<file path="config.mk">
export PLATFORM = asap7
export DESIGN_NAME = mem_ctrl_flat
export DESIGN_NICKNAME = d
export VERILOG_FILES = /design/src/rtl/mem_ctrl_pkg.sv /design/src/rtl/mem_ctrl_if.sv /design/src/rtl/mem_parity.sv /design/src/rtl/mem_ctrl.sv /design/src/flat_wrapper.sv
export SDC_FILE = /design/constraint.sdc
export NUM_CORES = 1
export LEC_CHECK = 0
export ABC_AREA = 1
export BUFFER_PORTS_ARGS = -buffer_cell BUFx2_ASAP7_75t_R
export CORE_AREA = 1 1 8.3 8.5
export CORNER = WC
export DETAILED_ROUTE_END_ITERATION = 10
export DIE_AREA = 0 0 9.3 9.5
export PLACE_DENSITY = 0.77
export SLEW_MARGIN = 20
export SYNTH_ARGS = -nofsm -noshare
export SYNTH_HDL_FRONTEND = slang
export SYNTH_SLANG_ARGS = --single-unit
</file>
<file path="constraint.sdc">
# times in ps, capacitances in fF
create_clock -name clk -period 410 [get_ports clk]
set_clock_uncertainty 15 [all_clocks]
set_input_delay 41 -clock clk [delete_from_list [all_inputs] [get_ports clk]]
set_output_delay 41 -clock clk [all_outputs]
set_load 0.5 [all_outputs]
</file>
<file path="src/rtl/mem_ctrl_pkg.sv">
// rtl/mem_ctrl_pkg.sv - widths and FSM state type for mem_ctrl; SRAM_W grows by one under MEM_CTRL_PARITY_EN
package mem_ctrl_pkg;
    localparam int ADDR_W = 8;
    localparam int DATA_W = 8;
`ifdef MEM_CTRL_PARITY_EN
    localparam int SRAM_W = DATA_W + 1;
`else
    localparam int SRAM_W = DATA_W;
`endif
    typedef enum logic [1:0] {
        IDLE  = 2'd0,
        ISSUE = 2'd1,
        WAIT  = 2'd2,
        RESP  = 2'd3
    } mem_ctrl_state_e;
endpackage

</file>
<file path="src/rtl/mem_ctrl_if.sv">
// rtl/mem_ctrl_if.sv - shared memory port between arbiter (master) and mem_ctrl (slave)
interface mem_ctrl_if;
    import mem_ctrl_pkg::*;
    logic              mem_req_valid;
    logic              mem_req_ready;
    logic              mem_req_we;
    logic [ADDR_W-1:0] mem_req_addr;
    logic [DATA_W-1:0] mem_req_write;
    logic              mem_resp_valid;
    logic [DATA_W-1:0] mem_resp_data;
    logic              mem_parity_err;

    modport master (
        output mem_req_valid, mem_req_we, mem_req_addr, mem_req_write,
        input  mem_req_ready, mem_resp_valid, mem_resp_data, mem_parity_err
    );
    modport slave (
        input  mem_req_valid, mem_req_we, mem_req_addr, mem_req_write,
        output mem_req_ready, mem_resp_valid, mem_resp_data, mem_parity_err
    );
endinterface

</file>
<file path="src/rtl/mem_parity.sv">
// rtl/mem_parity.sv - combinational even-parity bit over one data word
module mem_parity
    import mem_ctrl_pkg::*;
(
    input  logic [DATA_W-1:0] i_data,
    output logic              o_parity
);
    assign o_parity = ^i_data;
endmodule

</file>
<file path="src/rtl/mem_ctrl.sv">
// rtl/mem_ctrl.sv - one-at-a-time sequencer from the shared memory port to a fixed-latency sync SRAM
// Optional MEM_CTRL_PARITY_EN stores an even-parity bit alongside each word and flags mismatches on reads.
module mem_ctrl
    import mem_ctrl_pkg::*;
#(
    parameter int RD_LAT = 2,
    parameter int WR_LAT = 0
)
(
    input  logic              clk,
    input  logic              resetN,
    mem_ctrl_if.slave         mem,
    output logic              sram_cs,
    output logic              sram_we,
    output logic [ADDR_W-1:0] sram_addr,
    output logic [SRAM_W-1:0] sram_wdata,
    input  logic [SRAM_W-1:0] sram_rdata
);
    localparam logic [1:0] S_IDLE  = IDLE;
    localparam logic [1:0] S_ISSUE = ISSUE;
    localparam logic [1:0] S_WAIT  = WAIT;
    localparam logic [1:0] S_RESP  = RESP;

    generate
        if (RD_LAT < 1 || RD_LAT > 15) begin : g_bad_rd_lat
            $error("mem_ctrl: RD_LAT must be 1..15");
        end
        if (WR_LAT < 0 || WR_LAT > 15) begin : g_bad_wr_lat
            $error("mem_ctrl: WR_LAT must be 0..15");
        end
    endgenerate

    logic [1:0]        r_state;
    logic [3:0]        r_cnt;
    logic [DATA_W-1:0] r_resp_data;
    logic              r_parity_err;
    logic              r_sram_cs;
    logic              r_sram_we;
    logic [ADDR_W-1:0] r_sram_addr;
    logic [SRAM_W-1:0] r_sram_wdata;
    logic [SRAM_W-1:0] w_wdata_word;
    logic              w_rd_perr;

`ifdef MEM_CTRL_PARITY_EN
    logic w_wr_par;
    logic w_rd_par;
    mem_parity u_par_gen (.i_data(mem.mem_req_write),          .o_parity(w_wr_par));
    mem_parity u_par_chk (.i_data(sram_rdata[DATA_W-1:0]),     .o_parity(w_rd_par));
    assign w_wdata_word = {w_wr_par, mem.mem_req_write};
    assign w_rd_perr    = (w_rd_par != sram_rdata[DATA_W]);
`else
    assign w_wdata_word = mem.mem_req_write;
    assign w_rd_perr    = 1'b0;
`endif

    // The sram_* registers double as the request latch; only chip select pulses.
    always_ff @(posedge clk or negedge resetN) begin
        if (!resetN) begin
            r_state      <= S_IDLE;
            r_cnt        <= 4'd0;
            r_resp_data  <= '0;
            r_parity_err <= 1'b0;
            r_sram_cs    <= 1'b0;
            r_sram_we    <= 1'b0;
            r_sram_addr  <= '0;
            r_sram_wdata <= '0;
        end else begin
            r_sram_cs <= 1'b0;
            case (r_state)
                S_IDLE: begin
                    if (mem.mem_req_valid) begin
                        r_state      <= S_ISSUE;
                        r_sram_cs    <= 1'b1;
                        r_sram_we    <= mem.mem_req_we;
                        r_sram_addr  <= mem.mem_req_addr;
                        r_sram_wdata <= w_wdata_word;
                    end
                end
                S_ISSUE: begin
                    if (!r_sram_we) begin
                        r_state <= S_WAIT;
                        r_cnt   <= 4'(RD_LAT - 1);
                    end else if (WR_LAT == 0) begin
                        r_state      <= S_RESP;
                        r_resp_data  <= '0;
                        r_parity_err <= 1'b0;
                    end else begin
                        r_state <= S_WAIT;
                        r_cnt   <= 4'(WR_LAT - 1);
                    end
                end
                S_WAIT: begin
                    if (r_cnt == 4'd0) begin
                        r_state <= S_RESP;
                        if (!r_sram_we) begin
                            r_resp_data  <= sram_rdata[DATA_W-1:0];
                            r_parity_err <= w_rd_perr;
                        end else begin
                            r_resp_data  <= '0;
                            r_parity_err <= 1'b0;
                        end
                    end else begin
                        r_cnt <= r_cnt - 4'd1;
                    end
                end
                default: r_state <= S_IDLE;
            endcase
        end
    end

    assign mem.mem_req_ready  = (r_state == S_IDLE) && resetN;
    assign mem.mem_resp_valid = (r_state == S_RESP);
    assign mem.mem_resp_data  = r_resp_data;
    assign mem.mem_parity_err = r_parity_err && (r_state == S_RESP);

    assign sram_cs    = r_sram_cs;
    assign sram_we    = r_sram_we;
    assign sram_addr  = r_sram_addr;
    assign sram_wdata = r_sram_wdata;
endmodule
</file>
<file path="src/flat_wrapper.sv">
// flat-port wrapper written by rule: the top's interface ports become plain ports
module mem_ctrl_flat import mem_ctrl_pkg::*;
#(
    parameter int RD_LAT = 2,
    parameter int WR_LAT = 0
)
  (clk, resetN, sram_cs, sram_we, sram_addr, sram_wdata, sram_rdata, mem_mem_req_valid, mem_mem_req_we, mem_mem_req_addr, mem_mem_req_write, mem_mem_req_ready, mem_mem_resp_valid, mem_mem_resp_data, mem_mem_parity_err);
  mem_ctrl_if mem_i ();
  input  logic clk;
  input  logic resetN;
  output logic sram_cs;
  output logic sram_we;
  output logic [ADDR_W-1:0] sram_addr;
  output logic [SRAM_W-1:0] sram_wdata;
  input  logic [SRAM_W-1:0] sram_rdata;
  input wire logic [$bits(mem_i.mem_req_valid)-1:0] mem_mem_req_valid;
  input wire logic [$bits(mem_i.mem_req_we)-1:0] mem_mem_req_we;
  input wire logic [$bits(mem_i.mem_req_addr)-1:0] mem_mem_req_addr;
  input wire logic [$bits(mem_i.mem_req_write)-1:0] mem_mem_req_write;
  output wire logic [$bits(mem_i.mem_req_ready)-1:0] mem_mem_req_ready;
  output wire logic [$bits(mem_i.mem_resp_valid)-1:0] mem_mem_resp_valid;
  output wire logic [$bits(mem_i.mem_resp_data)-1:0] mem_mem_resp_data;
  output wire logic [$bits(mem_i.mem_parity_err)-1:0] mem_mem_parity_err;
  assign mem_i.mem_req_valid = mem_mem_req_valid;
  assign mem_i.mem_req_we = mem_mem_req_we;
  assign mem_i.mem_req_addr = mem_mem_req_addr;
  assign mem_i.mem_req_write = mem_mem_req_write;
  assign mem_mem_req_ready = mem_i.mem_req_ready;
  assign mem_mem_resp_valid = mem_i.mem_resp_valid;
  assign mem_mem_resp_data = mem_i.mem_resp_data;
  assign mem_mem_parity_err = mem_i.mem_parity_err;
  mem_ctrl #(.RD_LAT(RD_LAT), .WR_LAT(WR_LAT)) u_core (.clk(clk), .resetN(resetN), .mem(mem_i), .sram_cs(sram_cs), .sram_we(sram_we), .sram_addr(sram_addr), .sram_wdata(sram_wdata), .sram_rdata(sram_rdata));
endmodule
</file>
==> out/qor.csv, run 1 <==
stage,metric,value,unit
cts,clkSinkCount,32,
timing,slew_headroom,32.5,%
place,io_buffers,55,
job,maxCapViolCount,0,
cts,cts.htree.levels,2,
cells_and_area,antenna_cells,0,
timing,fin_crit,388,ps
logic_synthesis,syn-instance-count,184,
timing,timing.setup.tns,0,ps
logic_synthesis,synth_area,25.7,sq um
critical_path,path_cells,"BUFx2, INVx1, BUFx2",
critical_path,cp.required,354,ps
logic_synthesis,yosysWarningCount,1,
pwr,powerDensity,10600,nW/um^2
critical_path,cpMaxStageDelayCell,DFFASRHQNx1,
grt,grt_pass1_wl,856,microns
drt,dr_wl_m4,34,microns
cells_and_area,drive_gt1_share,40.5,%
grt,grt_pass1_vias,1979,
floorplanning,die_x,9.30,microns
cts,cts_tree,done,
cts,clkLatencyLatePin,78,ps
grt,grt_usage,7.59,%
critical_path,cp_top_family,flip-flops,
floorplanning,die_area,88.4,sq um
cts,path_clk_slew,57,ps
critical_path,cpMostUsedCell,BUFx2,
drt,ant_nets,0,
drt,drt-m2-wl,169,microns
cts,cts_buffers,5,
critical_path,end_kind,output port,
timing,holdWs,5.37,ps
logic_synthesis,seq_area_frac_synth,47.2,%
logic_synthesis,ys_top_cells_by_area,"DFFASRHQNx1 (47%), NAND2x1 (7.5%), NOR2x1 (6.8%)",
timing,tightest_slew,216,ps
critical_path,crit_type,reg -> out,
outcome,status,"finished, final reports clean",
logic_synthesis,ys_async_sr_fraction,100,%
logic_synthesis,ys_types,26,
logic_synthesis,synth_top_area_cell,DFFASRHQNx1,
logic_synthesis,synth_flop_cell,DFFASRHQNx1,
critical_path,cp.arrival,332,ps
logic_synthesis,synth_top_area_share,47.2,%
timing,slew_violations,0,
floorplanning,start_util,48.8,%
logic_synthesis,synth_commonest_cells,"DFFASRHQNx1 (32), INVx1 (32), NAND2x1 (22)",
logic_synthesis,syn_avg_cell_area,0.140,sq um
pwr,irDropWorstVdd,2770,uV
grt,grt_start_max_net_pins,36,
critical_path,crit_fanout,9,
place,dp_hpwl,351,microns
drt,wl_m3,251,microns
critical_path,timing.critical_path.buf_inv,3,
timing,rsz0062_at_grt,false,
cts,cts-root-buf,BUFx2,
place,pre_cts_slack,23.3,ps
grt,overflow,0,
drt,post-route-drc-count,0,
timing,period_share,94.7,%
pwr,p_leak,338,nW
cells_and_area,area_growth,42.2,%
critical_path,timing.rr.start,u_core.r_cnt[3],
critical_path,critPathLaunch,u_core.sram_we,
timing,setup_violations,0,
floorplanning,die_h,9.50,microns
floorplanning,core,52.8,sq um
critical_path,cpPeakStageDelay,136,ps
drt,vias,1996,
drt,dr.first_iter.drc_count,46,
drt,drt_wl_total,498,microns
cells_and_area,fin_area,36.6,sq um
drt,wl_per_cell,1.31,microns
floorplanning,row_count,27,
drt,dr.pass1.iters,2,
drt,vias_per_cell,5.25,
timing,fmaxAchievable,2580,MHz
floorplanning,pin_count,57,
place,gp_congestion,0.513,
drt,top_layer,M5,
timing,hold_violations,0,
cts,clockBufferDepth,2,
logic_synthesis,ys_seq_elements,32,
hold_path,hp-class,in -> async,
place,dpl_cell_area,32.4,sq um
cells_and_area,layout.nets,353,
timing,worst_slack,21.8,ps
critical_path,start_kind,flip-flop,
state kept, by name, summed over array words and instances (netlist names):
| name | count |
|---|---|
| u_core.sram_cs | 1 |
| u_core.mem.mem_resp_data | 8 |
| u_core.sram_addr | 8 |
| u_core.sram_wdata | 8 |
| u_core.sram_we | 1 |
| u_core.r_cnt | 4 |
| u_core.r_state | 2 |
layer usage:
metal | up-vias | GRT usage, %
M7 | - | 0
M6 | 0 | 0
M5 | 0 | 4.27
M4 | 41 | 2.34
M3 | 104 | 15.7
M2 | 1034 | 14.8
M1 | 817 | -
final cells by class:
class	count	area (sq um)
inverters	35	1.63
clock buffers	5	0.365
tie cells	33	1.44
flip-flops and latches	32	12.1
well taps	54	1.57
multi-input cells	105	10.7
clock inverters	3	0.277
repair buffers	113	8.40
fillers	287	16.2
cell usage in the layout (no fill, tap or decap), types with 2 or more instances in the layout:
| cell | synthesis | final |
|---|---|---|
| BUFx2 | 3 | 115 |
| INVx1 | 32 | 32 |
| DFFASRHQNx1 | 32 | 32 |
| TIEHIx1 | 1 | 32 |
| NAND2x1 | 22 | 22 |
| NOR2x1 | 20 | 20 |
| AO21x1 | 18 | 18 |
| OAI21x1 | 14 | 14 |
| AND4x1 | 8 | 8 |
| AOI21x1 | 5 | 5 |
| NAND3x1 | 4 | 4 |
| AND3x1 | 3 | 3 |
| NAND2x2 | 3 | 3 |
| INVx2 | 2 | 2 |
| AND2x2 | 2 | 2 |
| INVx4 | 0 | 2 |
| BUFx6f | 2 | 2 |
metrics by stage:
step	util [%]	cells	total power [mW]
2_1_floorplan	-	215	0.295
3_3_place_gp	61.3	324	0.333
3_5_place_dp	61.3	324	0.336
4_1_cts	68.4	374	0.382
5_1_grt	69.3	380	0.407
6_report	69.3	380	0.388
logic make-up (layout without fill, tap and decap cells):
kind of cell,after synthesis,in the layout,share of synthesized area (%)
buf+inv,45,156,10.7
flops,32,32,47.2
compound gates,38,38,15.4
simple gates,67,67,26.4
other cells,2,33,0.340
worst register-to-register path: cells and delay by family (launching register included):
kind,cells,stage delay (ps)
flip-flops,1,130
AND/OR/NAND/NOR,4,126
AO/OA/AOI/OAI,1,72
power breakdown:
| part | total, mW | internal, mW | switching [mW] |
|---|---|---|---|
| Sequential | 0.129 | 0.106 | 0.0229 |
| Clock | 0.0412 | 0.0132 | 0.0280 |
| Combinational | 0.218 | 0.100 | 0.117 |
| Total | 0.388 | 0.220 | 0.168 |
path summary, 6_finish.rpt:
| kind | depth (start not counted) | endpoint | slack, ps |
|---|---|---|---|
| min | 2 | u_core.r_cnt[3] | 5 |
| min in group clk | 3 | u_core.r_state[0] | 8 |
| max | 3 | sram_we | 22 |
| max in group asynchronous | 2 | u_core.mem.mem_resp_data[1] | 316 |
| min reg2reg | 3 | u_core.mem.mem_resp_data[7] | 86 |
| max reg2reg | 5 | u_core.mem.mem_resp_data[1] | 37 |
what timing repair did:
| action | in CTS | in global routing |
|---|---|---|
| endpoints found under the hold margin | 25 | 0 |
| endpoints found under the setup margin | 0 | 10 |
| resized for setup | 0 | 0 |
| hold buffers | 42 | 0 |
| setup buffers | 0 | 6 |
Power figures use the tool's default switching activity.
==> run 2, diff against run 1 <==
CORE_AREA = 1 1 9.2 9.4   (was 1 1 8.3 8.5)
DIE_AREA = 0 0 10.2 10.4   (was 0 0 9.3 9.5)
PLACE_DENSITY = 0.64   (was 0.77)
==> run 2 against run 1 <==
Against the previous run:
- combinational power decreased by 2%
- final area decreased by 0.24%
- via count decreased by 3.8%
- fmax increased by 0.50%
- routed wire length decreased by 2.4%
- global-route usage decreased by 1.4 points
- worst hold slack improved by 3.2 ps
- power decreased by 0.65%
- flip-flop and latch count unchanged
- largest cell class unchanged
- highest routed layer unchanged
==> out/qor.csv, run 2 (synthesis gave the netlist of run 1 again) <==
stage,metric,value,unit
grt,grt_pass1_wl,833,microns
drt,post-route-drc-count,0,
cells_and_area,antenna_cells,0,
cts,path_clk_slew,50,ps
cells_and_area,layout_commonest_cell,BUFx2,
grt,m4_usage,2.44,%
timing,holdWs,8.61,ps
floorplanning,start_util,38.9,%
timing,fin_crit,386,ps
pwr,p_leak,338,nW
floorplanning,die_x,10.2,microns
critical_path,end_kind,output port,
timing,hold_violations,0,
critical_path,reg2reg_depth,5,
timing,tightest_slew,213,ps
cts,cts-root-buf,BUFx2,
timing,period_share,94.2,%
timing,rsz0062_at_grt,false,
floorplanning,pin_count,57,
drt,ant_nets,0,
critical_path,cp_top_family,buffers and inverters,
critical_path,timing.rr.start,u_core.r_cnt[3],
critical_path,cpPeakStageDelay,125,ps
grt,use_m2,12.8,%
cells_and_area,fin_util,55.2,%
critical_path,cp.arrival,330,ps
cells_and_area,layout_common_cells,"BUFx2 (109), INVx1 (32), DFFASRHQNx1 (32), TIEHIx1 (32), NAND2x1 (22)",
timing,fmaxAchievable,2590,MHz
critical_path,rr_endpoint,u_core.mem.mem_resp_data[5],
grt,grt_start_max_net_pins,33,
critical_path,timing.critical_path.buf_inv,3,
place,io_buffers,55,
cts,cts.htree.levels,2,
critical_path,cp.required,354,ps
place,gp_congestion,0.522,
drt,vias_per_cell,5.06,
cts,clockBufferDepth,2,
critical_path,path_depth,3,
grt,grt_usage,6.16,%
critical_path,start_kind,flip-flop,
critical_path,cpMostUsedCell,BUFx2,
critical_path,regToRegSetupSlack,39,ps
timing,worst_slack,23.8,ps
drt,vias,1921,
job,maxCapViolCount,0,
place,placed_cells,329,
floorplanning,die_area,106,sq um
critical_path,crit_type,reg -> out,
pwr,irDropWorstVdd,3020,uV
drt,dr.pass1.iters,2,
timing,slew_headroom,33.6,%
critical_path,crit_fanout,11,
pwr,powerDensity,10600,nW/um^2
floorplanning,die_h,10.4,microns
critical_path,cpMaxStageDelayCell,DFFASRHQNx1,
cells_and_area,area_growth,41.8,%
cts,clkSinkCount,32,
place,pre_cts_slack,16.6,ps
outcome,status,"finished, final reports clean",
floorplanning,row_count,30,
timing,timing.setup.tns,0,ps
floorplanning,core,66.0,sq um
drt,dr.first_iter.drc_count,36,
cells_and_area,stdcell_count,380,
cts,clkLatencyLatePin,74,ps
critical_path,path_cells,"BUFx2, INVx1, BUFx2",
grt,grt-busiest-layer,M2,
place,dp_hpwl,372,microns
critical_path,cp-endpoint,sram_we,
hold_path,hp-class,in -> async,
cells_and_area,drive_gt1_share,39.4,%
critical_path,critPathLaunch,u_core.sram_we,
timing,slew_violations,0,
drt,drt_wl_total,486,microns
place,dpl_cell_area,32.6,sq um
cts,cts.repair.resized,0,
grt,overflow,0,
grt,grt_pass1_vias,1918,
grt,grtUsagem3,12.0,%
cts,cts_buffers,5,
cts,cts_tree,done,
timing,setup_violations,0,
cells_and_area,fin_area,36.5,sq um
pwr,p_total,386,uW
cells_and_area,layout.nets,347,
drt,wl_per_cell,1.28,microns
==> run 2: cell count changes in the layout (fill, tap and decap cells not counted) <==
cell    before  now
INVx3        0    1
BUFx10       0    1
BUFx3        1    0
BUFx6f       2    3
BUFx2      115  109
BUFx5        0    1
INVx5        1    0
INVx4        2    0
==> run 2: how the worst min path moves through the flow <==
stage / startpoint / to / slack (ps)
after global routing: mem_mem_req_valid / u_core.r_state[0] / 9
after floorplan: resetN / u_core.mem.mem_resp_data[0] / -2
after global placement: mem_mem_req_addr[1] / u_core.sram_addr[1] / 62
final: resetN / u_core.mem.mem_resp_data[0] / 9
after CTS: mem_mem_req_we / u_core.sram_we / 0.6
after detailed placement: mem_mem_req_write[2] / u_core.sram_wdata[2] / 63
==> run 2: power breakdown <==
| part | total (mW) | internal (mW) | leakage, nW | switching (mW) |
|---|---|---|---|---|
| clock network | 0.0450 | 0.0204 | 11.0 | 0.0246 |
| logic | 0.213 | 0.0964 | 257 | 0.116 |
| registers | 0.128 | 0.106 | 69.9 | 0.0211 |
==> run 2: what timing repair did <==
action | CTS | global route
setup endpoints to repair | 0 | 1
setup buffers | 0 | 1
hold buffers | 41 | 1
endpoints found under the hold margin | 25 | 1
==> run 2: routing by layer <==
layer	wire length, microns	share of wire (%)
M2	181	37
M3	231	48
M7	0	0
M6	0	0
M4	38	7.8
M5	34	7.0
==> run 2: area by class of cell <==
class / count / area (sq um)
clock buffers: 7 / 0.642
flip-flops and latches: 32 / 12.1
tie cells: 33 / 1.44
clock inverters: 1 / 0.0729
repair buffers: 107 / 8.06
inverters: 35 / 1.63
multi-input cells: 105 / 10.7
fillers: 389 / 29.6
well taps: 60 / 1.75
==> run 3, diff against run 2 <==
--- a/config.mk
+++ b/config.mk
@@ -6,11 +6,11 @@
 export NUM_CORES = 1
 export LEC_CHECK = 0
-export ABC_AREA = 1
+export ABC_AREA = 0
 export BUFFER_PORTS_ARGS = -buffer_cell BUFx2_ASAP7_75t_R
-export CORE_AREA = 1 1 9.2 9.4
+export CORE_AREA = 1 1 8.2 9.1
 export CORNER = WC
 export DETAILED_ROUTE_END_ITERATION = 10
-export DIE_AREA = 0 0 10.2 10.4
-export PLACE_DENSITY = 0.64
+export DIE_AREA = 0 0 9.2 10.1
+export PLACE_DENSITY = 0.66
 export SLEW_MARGIN = 20
 export SYNTH_ARGS = -nofsm -noshare
--- a/constraint.sdc
+++ b/constraint.sdc
@@ -4,3 +4,3 @@
 set_input_delay 41 -clock clk [delete_from_list [all_inputs] [get_ports clk]]
 set_output_delay 41 -clock clk [all_outputs]
-set_load 0.5 [all_outputs]
+set_load 5 [all_outputs]
==> run 3 against run 2 <==
Against the previous run:
- via count fell by 8.7%
- critical endpoint is now u_core.mem.mem_resp_data[1]
- global-route usage barely moved
- die area fell by 12%
- fmax rose by 8.7%
- critical path type is now reg -> reg
- synthesized area fell by 16%
- largest power group unchanged
- largest cell class unchanged
==> out/qor.csv, run 3 <==
stage,metric,value,unit
timing,period_share,86.7,%
floorplanning,die_h,10.1,microns
drt,dr.pass1.iters,2,
drt,wl_per_cell,1.24,microns
cts,cts_setup_buffers,0,
drt,ant_nets,0,
drt,vias,1753,
grt,grt_pass1_wl,738,microns
floorplanning,pin_count,57,
logic_synthesis,ys_types,22,
place,gp_congestion,0.514,
drt,drt-m2-wl,140,microns
cts,path_clk_slew,46,ps
grt,grt_start_max_net_pins,36,
cts,clkSinkCount,32,
place,io_buffers,55,
timing,holdWs,9.40,ps
cells_and_area,fin_area,32.1,sq um
critical_path,crit_type,reg -> reg,
cts,clockBufferDepth,2,
place,dpl_cell_area,27.8,sq um
timing,rsz0062_at_grt,false,
place,dp_hpwl,289,microns
cells_and_area,layout.nets,309,
timing,timing.setup.tns,0,ps
timing,fin_crit,355,ps
timing,setup_violations,0,
critical_path,start_kind,flip-flop,
critical_path,cp.required,444,ps
floorplanning,row_count,29,
critical_path,cp.arrival,389,ps
cells_and_area,drive_gt1_share,45.4,%
critical_path,end_kind,flip-flop,
cts,cts_tree,done,
logic_synthesis,synth_commonest_cells,"DFFASRHQNx1 (32), INVx1 (32), AO21x1 (20)",
floorplanning,die_x,9.20,microns
grt,overflow,0,
logic_synthesis,syn_avg_cell_area,0.146,sq um
cells_and_area,layout_common_cells,"BUFx2 (113), INVx1 (32), DFFASRHQNx1 (32), TIEHIx1 (32), AO21x1 (20)",
timing,worst_slack,54.6,ps
logic_synthesis,synth_top_area_share,55.8,%
cts,clkLatencyLatePin,75,ps
drt,drt_wl_total,423,microns
timing,slew_violations,0,
logic_synthesis,yosysWarningCount,1,
cells_and_area,antenna_cells,0,
cells_and_area,fin_util,57.5,%
logic_synthesis,ys_async_sr_fraction,100,%
floorplanning,core,55.8,sq um
cells_and_area,area_growth,47.9,%
place,pre_cts_slack,63.0,ps
pwr,p_leak,286,nW
cells_and_area,stdcell_count,340,
hold_path,hp-class,in -> async,
pwr,p_total,400,uW
drt,wl_m3,219,microns
pwr,powerDensity,12500,nW/um^2
timing,fmaxAchievable,2810,MHz
logic_synthesis,syn-instance-count,149,
grt,grt_pass1_vias,1831,
logic_synthesis,ys_top_cells_by_area,"DFFASRHQNx1 (56%), AO21x1 (8.1%), NOR2x1 (7.2%)",
cts,cts.repair.resized,0,
logic_synthesis,seq_area_frac_synth,55.8,%
pwr,irDropWorstVdd,2480,uV
logic_synthesis,synth_flop_cell,DFFASRHQNx1,
place,placed_cells,282,
floorplanning,start_util,38.9,%
logic_synthesis,synth_area,21.7,sq um
drt,dr.first_iter.drc_count,33,
cells_and_area,layout_commonest_cell,BUFx2,
logic_synthesis,ys_seq_elements,32,
floorplanning,die_area,92.9,sq um
cts,hold_buffers,49,
timing,tightest_slew,215,ps
timing,hold_violations,0,
critical_path,crit_fanout,8,
grt,grt_usage,6.13,%
drt,post-route-drc-count,0,
drt,dr_wl_m4,37,microns
logic_synthesis,synth_top_area_cell,DFFASRHQNx1,
drt,vias_per_cell,5.16,
timing,slew_headroom,32.8,%
outcome,status,"finished, final reports clean",
cts,cts.htree.levels,2,
cts,cts_buffers,5,
job,maxCapViolCount,0,
cts,cts-root-buf,BUFx2,
==> run 3: final timing paths <==
path | cells after the start | endpoint | startpoint | slack [ps]
setup / recovery | 4 | u_core.mem.mem_resp_data[1] | u_core.r_state[1] | 55
setup reg to reg | 4 | u_core.mem.mem_resp_data[1] | u_core.r_state[1] | 55
min in group clk | 4 | u_core.mem.mem_resp_data[4] | sram_rdata[4] | 23
hold / removal | 2 | u_core.mem.mem_resp_data[4] | resetN | 9
hold reg to reg | 1 | u_core.r_cnt[3] | u_core.r_cnt[3] | 72
max in group asynchronous | 2 | u_core.r_cnt[3] | resetN | 314
==> run 3: cells by family after synthesis <==
group,count (synthesis),synth area share (%)
AND/OR/NAND/NOR,34,14.8
buffers and inverters,48,13.2
XOR/XNOR,1,0.738
AO/OA/AOI/OAI,32,15.0
flip-flops,32,55.8
other,2,0.403
==> run 3: area by class of cell <==
cell class / count / area [sq um]
Sequential cell: 32 / 12.1
Clock inverter: 1 / 0.0875
Timing Repair Buffer: 109 / 8.00
Tap cell: 58 / 1.69
Inverter: 33 / 1.52
Clock buffer: 7 / 0.612
Multi-Input combinational cell: 67 / 6.63
Tie cell: 33 / 1.44
Fill cell: 311 / 23.7
==> run 3: metal layers <==
metal  vias to the layer above  GRT usage, %  share of wire [%]
M1                         699             -                  -
M2                         917          11.0                 33
M3                          97          13.2                 52
M4                          40          2.94                8.7
M5                           0          2.89                6.1
M6                           0             0                  0
M7                           -             0                  0
==> run 3: critical path, cell delays in order, from the launching register on <==
cell	delay, ps
DFFASRHQNx1	124
BUFx3	56
INVx6	19
AND4x2	68
AO32x1	46
==> run 3: power breakdown <==
| part | total (mW) | internal (mW) | switching (mW) |
|---|---|---|---|
| registers | 0.138 | 0.115 | 0.0226 |
| logic | 0.219 | 0.0922 | 0.127 |
| clock network | 0.0433 | 0.0189 | 0.0243 |
